### src/rtl/sram_pkg.sv
// Shared types and constants for the single-port SRAM controller.
//   sram_state_t : controller FSM states (clearing / serving requests)
//   LANE_W       : bits per byte-enable lane
//   lane_count() : number of byte lanes in a word of the given width
package sram_pkg;

    typedef enum logic {
        ST_INIT  = 1'b0,
        ST_READY = 1'b1
    } sram_state_t;

    localparam int unsigned LANE_W = 8;

    function automatic int unsigned lane_count(input int unsigned width);
        return width / LANE_W;
    endfunction

endpackage

### src/rtl/sram_array.sv
// Storage for the SRAM controller: DATA_W x DEPTH words, no reset.
// Ports:
//   clk_i   : rising-edge clock
//   we_i    : per-lane write enables (one bit per LANE_W bits of data)
//   addr_i  : word address, shared by the write and the read path
//   wdata_i : write data
//   rdata_o : combinational read data; zero for addresses >= DEPTH
module sram_array
    import sram_pkg::*;
#(
    parameter int unsigned DATA_W = 16,
    parameter int unsigned DEPTH  = 12,
    parameter int unsigned ADDR_W = 4
) (
    input  logic                            clk_i,
    input  logic [lane_count(DATA_W)-1:0]   we_i,
    input  logic [ADDR_W-1:0]               addr_i,
    input  logic [DATA_W-1:0]               wdata_i,
    output logic [DATA_W-1:0]               rdata_o
);

    localparam int unsigned NLANES = lane_count(DATA_W);

    logic [DATA_W-1:0] mem_q [DEPTH];
    logic              addr_ok;

    // DEPTH need not be a power of two, so the top of the address space is unbacked.
    assign addr_ok = 32'(addr_i) < DEPTH;

    always_ff @(posedge clk_i) begin
        if (addr_ok) begin
            for (int unsigned l = 0; l < NLANES; l++) begin
                if (we_i[l]) begin
                    mem_q[addr_i][l*LANE_W +: LANE_W] <= wdata_i[l*LANE_W +: LANE_W];
                end
            end
        end
    end

    assign rdata_o = addr_ok ? mem_q[addr_i] : '0;

endmodule

### src/rtl/sram_sp_ctrl.sv
// Single-port synchronous SRAM controller with valid/ready request port,
// byte-lane writes, RD_LATENCY-cycle registered read data and a hardware
// clear sequencer that writes INIT_VAL to every word after reset or on
// init_start.
// Ports:
//   clk, rst_n            : clock, asynchronous active-low reset
//   init_start            : pulse to re-run the clear sequence (ignored while clearing)
//   req_valid/req_ready   : request handshake; req_ready is purely registered
//   req_we, req_addr      : write(1)/read(0) and word address
//   req_wdata, req_be     : write data and per-byte enables
//   rsp_valid             : one-cycle read-data pulse
//   rsp_rdata, rsp_err    : read data (held between pulses), out-of-range flag
//   init_busy             : clear sequence running
module sram_sp_ctrl
    import sram_pkg::*;
#(
    parameter int unsigned       DATA_W     = 16,
    parameter int unsigned       DEPTH      = 12,
    parameter int unsigned       ADDR_W     = (DEPTH > 1) ? $clog2(DEPTH) : 1,
    parameter int unsigned       RD_LATENCY = 1,
    parameter logic [DATA_W-1:0] INIT_VAL   = '0
) (
    input  logic                          clk,
    input  logic                          rst_n,
    input  logic                          init_start,
    input  logic                          req_valid,
    output logic                          req_ready,
    input  logic                          req_we,
    input  logic [ADDR_W-1:0]             req_addr,
    input  logic [DATA_W-1:0]             req_wdata,
    input  logic [lane_count(DATA_W)-1:0] req_be,
    output logic                          rsp_valid,
    output logic [DATA_W-1:0]             rsp_rdata,
    output logic                          rsp_err,
    output logic                          init_busy
);

    localparam int unsigned       NLANES = lane_count(DATA_W);
    localparam logic [ADDR_W-1:0] LAST   = ADDR_W'(DEPTH - 1);

    sram_state_t       state_q;
    logic [ADDR_W-1:0] clr_cnt_q;
    logic              req_ready_q;
    logic              init_busy_q;

    logic              accept;
    logic              rd_accept;
    logic              in_range;
    logic [NLANES-1:0] arr_we;
    logic [ADDR_W-1:0] arr_addr;
    logic [DATA_W-1:0] arr_wdata;
    logic [DATA_W-1:0] arr_rdata;
    logic [DATA_W-1:0] rd_data_d;

    assign accept    = req_valid && req_ready_q;
    assign rd_accept = accept && !req_we;
    assign in_range  = 32'(req_addr) < DEPTH;

    // ------------------------------------------------------------------
    // Controller FSM: clear counter and registered handshake outputs.
    // ------------------------------------------------------------------
    always_ff @(posedge clk or negedge rst_n) begin
        if (!rst_n) begin
            state_q     <= ST_INIT;
            clr_cnt_q   <= '0;
            req_ready_q <= 1'b0;
            init_busy_q <= 1'b1;
        end else begin
            case (state_q)
                ST_INIT: begin
                    if (clr_cnt_q == LAST) begin
                        state_q     <= ST_READY;
                        clr_cnt_q   <= '0;
                        req_ready_q <= 1'b1;
                        init_busy_q <= 1'b0;
                    end else begin
                        clr_cnt_q <= clr_cnt_q + ADDR_W'(1);
                    end
                end
                ST_READY: begin
                    if (init_start) begin
                        state_q     <= ST_INIT;
                        clr_cnt_q   <= '0;
                        req_ready_q <= 1'b0;
                        init_busy_q <= 1'b1;
                    end
                end
            endcase
        end
    end

    assign req_ready = req_ready_q;
    assign init_busy = init_busy_q;

    // ------------------------------------------------------------------
    // Array port mux: the clear sequencer owns the port while clearing;
    // no bus request can be accepted then because req_ready is low.
    // ------------------------------------------------------------------
    always_comb begin
        arr_we    = '0;
        arr_addr  = req_addr;
        arr_wdata = req_wdata;
        if (state_q == ST_INIT) begin
            arr_we    = '1;
            arr_addr  = clr_cnt_q;
            arr_wdata = INIT_VAL;
        end else if (accept && req_we && in_range) begin
            arr_we = req_be;
        end
    end

    sram_array #(
        .DATA_W (DATA_W),
        .DEPTH  (DEPTH),
        .ADDR_W (ADDR_W)
    ) u_array (
        .clk_i   (clk),
        .we_i    (arr_we),
        .addr_i  (arr_addr),
        .wdata_i (arr_wdata),
        .rdata_o (arr_rdata)
    );

    assign rd_data_d = in_range ? arr_rdata : '0;

    // ------------------------------------------------------------------
    // Read pipeline. Data is snapshotted at the accept edge, so reads in
    // flight when a clear starts still return pre-clear contents. Data and
    // err only advance with a valid token, which keeps the output stage
    // holding the last response between pulses.
    // ------------------------------------------------------------------
    logic [RD_LATENCY-1:0] vld_q;
    logic [RD_LATENCY-1:0] err_q;
    logic [DATA_W-1:0]     dat_q [RD_LATENCY];

    always_ff @(posedge clk or negedge rst_n) begin
        if (!rst_n) begin
            vld_q <= '0;
            err_q <= '0;
            for (int unsigned i = 0; i < RD_LATENCY; i++) begin
                dat_q[i] <= '0;
            end
        end else begin
            vld_q[0] <= rd_accept;
            if (rd_accept) begin
                err_q[0] <= !in_range;
                dat_q[0] <= rd_data_d;
            end
            for (int unsigned i = 1; i < RD_LATENCY; i++) begin
                vld_q[i] <= vld_q[i-1];
                if (vld_q[i-1]) begin
                    err_q[i] <= err_q[i-1];
                    dat_q[i] <= dat_q[i-1];
                end
            end
        end
    end

    assign rsp_valid = vld_q[RD_LATENCY-1];
    assign rsp_err   = err_q[RD_LATENCY-1];
    assign rsp_rdata = dat_q[RD_LATENCY-1];

endmodule

### config.mk
export PLATFORM = ihp-sg13g2
export DESIGN_NAME = sram_sp_ctrl
export DESIGN_NICKNAME = d
export VERILOG_FILES = /design/src/rtl/sram_pkg.sv /design/src/rtl/sram_array.sv /design/src/rtl/sram_sp_ctrl.sv
export SDC_FILE = /design/constraint.sdc
export NUM_CORES = 1
export LEC_CHECK = 0
export BUFFER_PORTS_ARGS = -buffer_cell sg13g2_buf_2
export CAP_MARGIN = 20
export CORE_UTILIZATION = 49
export DETAILED_ROUTE_END_ITERATION = 10
export PLACE_DENSITY = 0.67
export REMOVE_ABC_BUFFERS = 1
export SLEW_MARGIN = 25
export SYNTH_ARGS = -nofsm -noshare
export SYNTH_HDL_FRONTEND = slang
export SYNTH_SLANG_ARGS = --single-unit
### constraint.sdc
create_clock -name clk -period 2.5 [get_ports clk]
set_input_delay 0.75 -clock clk [delete_from_list [all_inputs] [get_ports clk]]
set_output_delay 0.75 -clock clk [all_outputs]
set_load 0.05 [all_outputs]
==> run metrics <==
status=complete, no violations; GP Congestion=0.483; Final Non-Filler Cells=1542; clk sinks=217; TritonCTS Buffers=33; Syn-to-layout area delta=13.5%; ANT cells=0; Reg2Reg Depth=8; crit end category=register; hpwl dp=33800 µm; Hold Startpoint=u_array.mem_q[7][9]; kind of critical path=register to register; CTS root buf=buf_8; H-tree depth=2; Top FF cell, synth=dfrbpq_1; fillers=2415; Post-Syn Area=0.0223 mm²; max cap viols=0; final hold viol count=0; CP Launch Point=state_q; postcts setup bufs=0; Clock Tree Buf Depth=3; crit path DAT=2.13 ns; WL/cell=29.6 µm; share of layout cells above drive strength 1=0.0616; pwr/cell area=511 mW/mm²; CP required=2.69 ns; final WL=45700 µm; crit start category=register; R2R Setup Slk=0.56 ns; vias=9675; largest area contributor in the netlist=dfrbpq_1; count leader, synth=dfrbpq_1; Metal3 usage=0.149; placed cell areas=0.0239 mm²; Post-CTS Resized=0; syn_area_per_cell=18.0 µm²; max-fanout violation count=0; DRC=0; largest net degree at the start of global routing=9; DRT antenna net count=0; worst skew pair latency=0.31 ns; first-pass GRT wire length=69900 µm; list of most frequent post-synthesis cells=217 x dfrbpq_1, 214 x nor2b_1, 193 x mux2_1, 160 x a22oi_1, 66 x and2_1; CTS Hold Bufs=0; worst hold path type=register to register; synthesis warning total=1; antenna violations before repair=0; Worst R2R Start=state_q; clock tree from TritonCTS=done; Yosys cell types=25; RSZ-0062 raised after global routing=false; Chip Height=249 µm; Die Span X=249 µm; sequential element share of the synthesized area=0.476; total grt overflow=0; Area contributors post-synth=dfrbpq_1 48%, mux2_1 16%, nor2b_1 8.7%; RR Endpoint=u_array.mem_q[9][14]; Yosys reg bits=217; min cycle time layout=1.94 ns; # rows=56; share of the synthesized area in the top cell type=0.476; drt via density=6.27; CP endpoint=u_array.mem_q[9][14]; final net count=1569; via count of the first global-routing pass=9744; TritonRoute pass-1 iters=4; setup violators final=0; Tcrit/Tclk final=0.777; Syn Inst Count=1244; worst-margin pin slew=0.436 ns; Pins Over Slew Limit=0; Iter 0 DRT Violations=636; final total power=13.0 mW; Global Route Usage Sum=0.0969; placed cell count=1507; slew margin rel.=0.826; fin area=0.0254 mm²; Max Freq=515 MHz; Metal2 Usage GRT=0.247; n_taps=0; Setup Skew=0.0102 ns; Initial Utilization=0.495; Max rail drop VDD=0.0261 V; DIE AREA=0.0618 mm²; CTS clk-pin slew, worst paths=0.03 ns; Metal4 usage in global routing=0.00169; number of port buffers=46; leakage=1370 nW; GRT busiest layer=Metal2; Crit Path Max Fanout=8; IO Pins=47; core area=0.0451 mm²
-- cell families after synthesis --
kind of cell	after synthesis	synth area share
AOI/OAI and AO/OA	235	0.119
buffers and inverters	172	0.0715
DFF	217	0.476
muxes	193	0.157
other	1	0.000325
and+or+nand+nor	426	0.176
-- placed cells by master (no fill, tap or decap) --
cell type	synthesis	final
a21o_1	57	57
nand2_1	44	44
buf_16	0	29
buf_1	39	154
nand4_1	34	34
buf_2	58	52
mux2_1	193	193
nor2b_1	214	214
and2_1	66	66
nand2b_1	5	5
and4_1	16	16
nand3_1	33	33
nor3_1	3	3
o21ai_1	5	5
nand3b_1	4	4
dfrbpq_1	217	217
nor2_2	1	1
a22oi_1	160	160
a21oi_1	6	6
a21oi_2	7	7
inv_1	38	39
nor2_1	5	5
nand2_2	1	1
tiehi	1	192
buf_8	5	5
-- sequential cells by signal, summed over array words and instances, names as in the netlist --
signal / count
clr_cnt_q: 4
init_busy: 1
req_ready: 1
rsp_err: 1
rsp_rdata: 16
rsp_valid: 1
state_q: 1
u_array.mem_q: 192
-- power by group --
part / total, mW / internal (mW) / switching [mW]
clock: 2.85 / 1.82 / 1.03
combinational: 3.48 / 1.62 / 1.87
sequential: 6.63 / 6.19 / 0.436
total: 13.0 / 9.63 / 3.33
-- cell type report --
class,count,area (µm²),area share
flip-flops and latches,217,10600,0.419
clock inverters,1,5.44,0.000215
tie cells,192,1390,0.0549
inverters,38,207,0.00815
clock buffers,34,1430,0.0565
repair buffers,206,1590,0.0626
multi-input cells,854,10100,0.399
-- worst max-delay path, stage by stage, from the launching register on --
cell,delay [ns]
dfrbpq_1,0.26
buf_1,0.22
buf_1,0.18
buf_1,0.17
nor2b_1,0.13
a22oi_1,0.11
a21oi_2,0.13
nand2_1,0.40
mux2_1,0.22
-- per-stage QoR --
stage | hold slack (ns) | worst slack, ns | setup TNS [ns] | util
floorplan | 0.291 | -1.78 | -204.19 | -
global placement | 0.298 | 0.282 | 0 | 0.530
detailed placement | 0.310 | 0.275 | 0 | 0.530
CTS | 0.317 | 0.569 | 0 | 0.562
global route | 0.325 | 0.404 | 0 | 0.562
finish | 0.313 | 0.557 | 0 | 0.562
-- how the worst min path moves through the flow --
stage / slack (ns) / end / cells after the start
global placement: 0.30 / rsp_rdata[14] / 2
finish: 0.31 / u_array.mem_q[7][9] / 1
CTS: 0.32 / u_array.mem_q[7][9] / 1
floorplan: 0.29 / init_busy / 1
global route: 0.33 / u_array.mem_q[8][3] / 1
detailed placement: 0.31 / u_array.mem_q[3][5] / 1
-- layer usage --
layer / routed length, µm / share of wire / vias up
Metal1: - / - / 4939
Metal4: 1500 / 0.033 / 0
Metal5: 0 / 0 / -
Metal3: 19600 / 0.43 / 225
Metal2: 24600 / 0.54 / 4511
No activity file was read; power rests on OpenSTA's default activity.
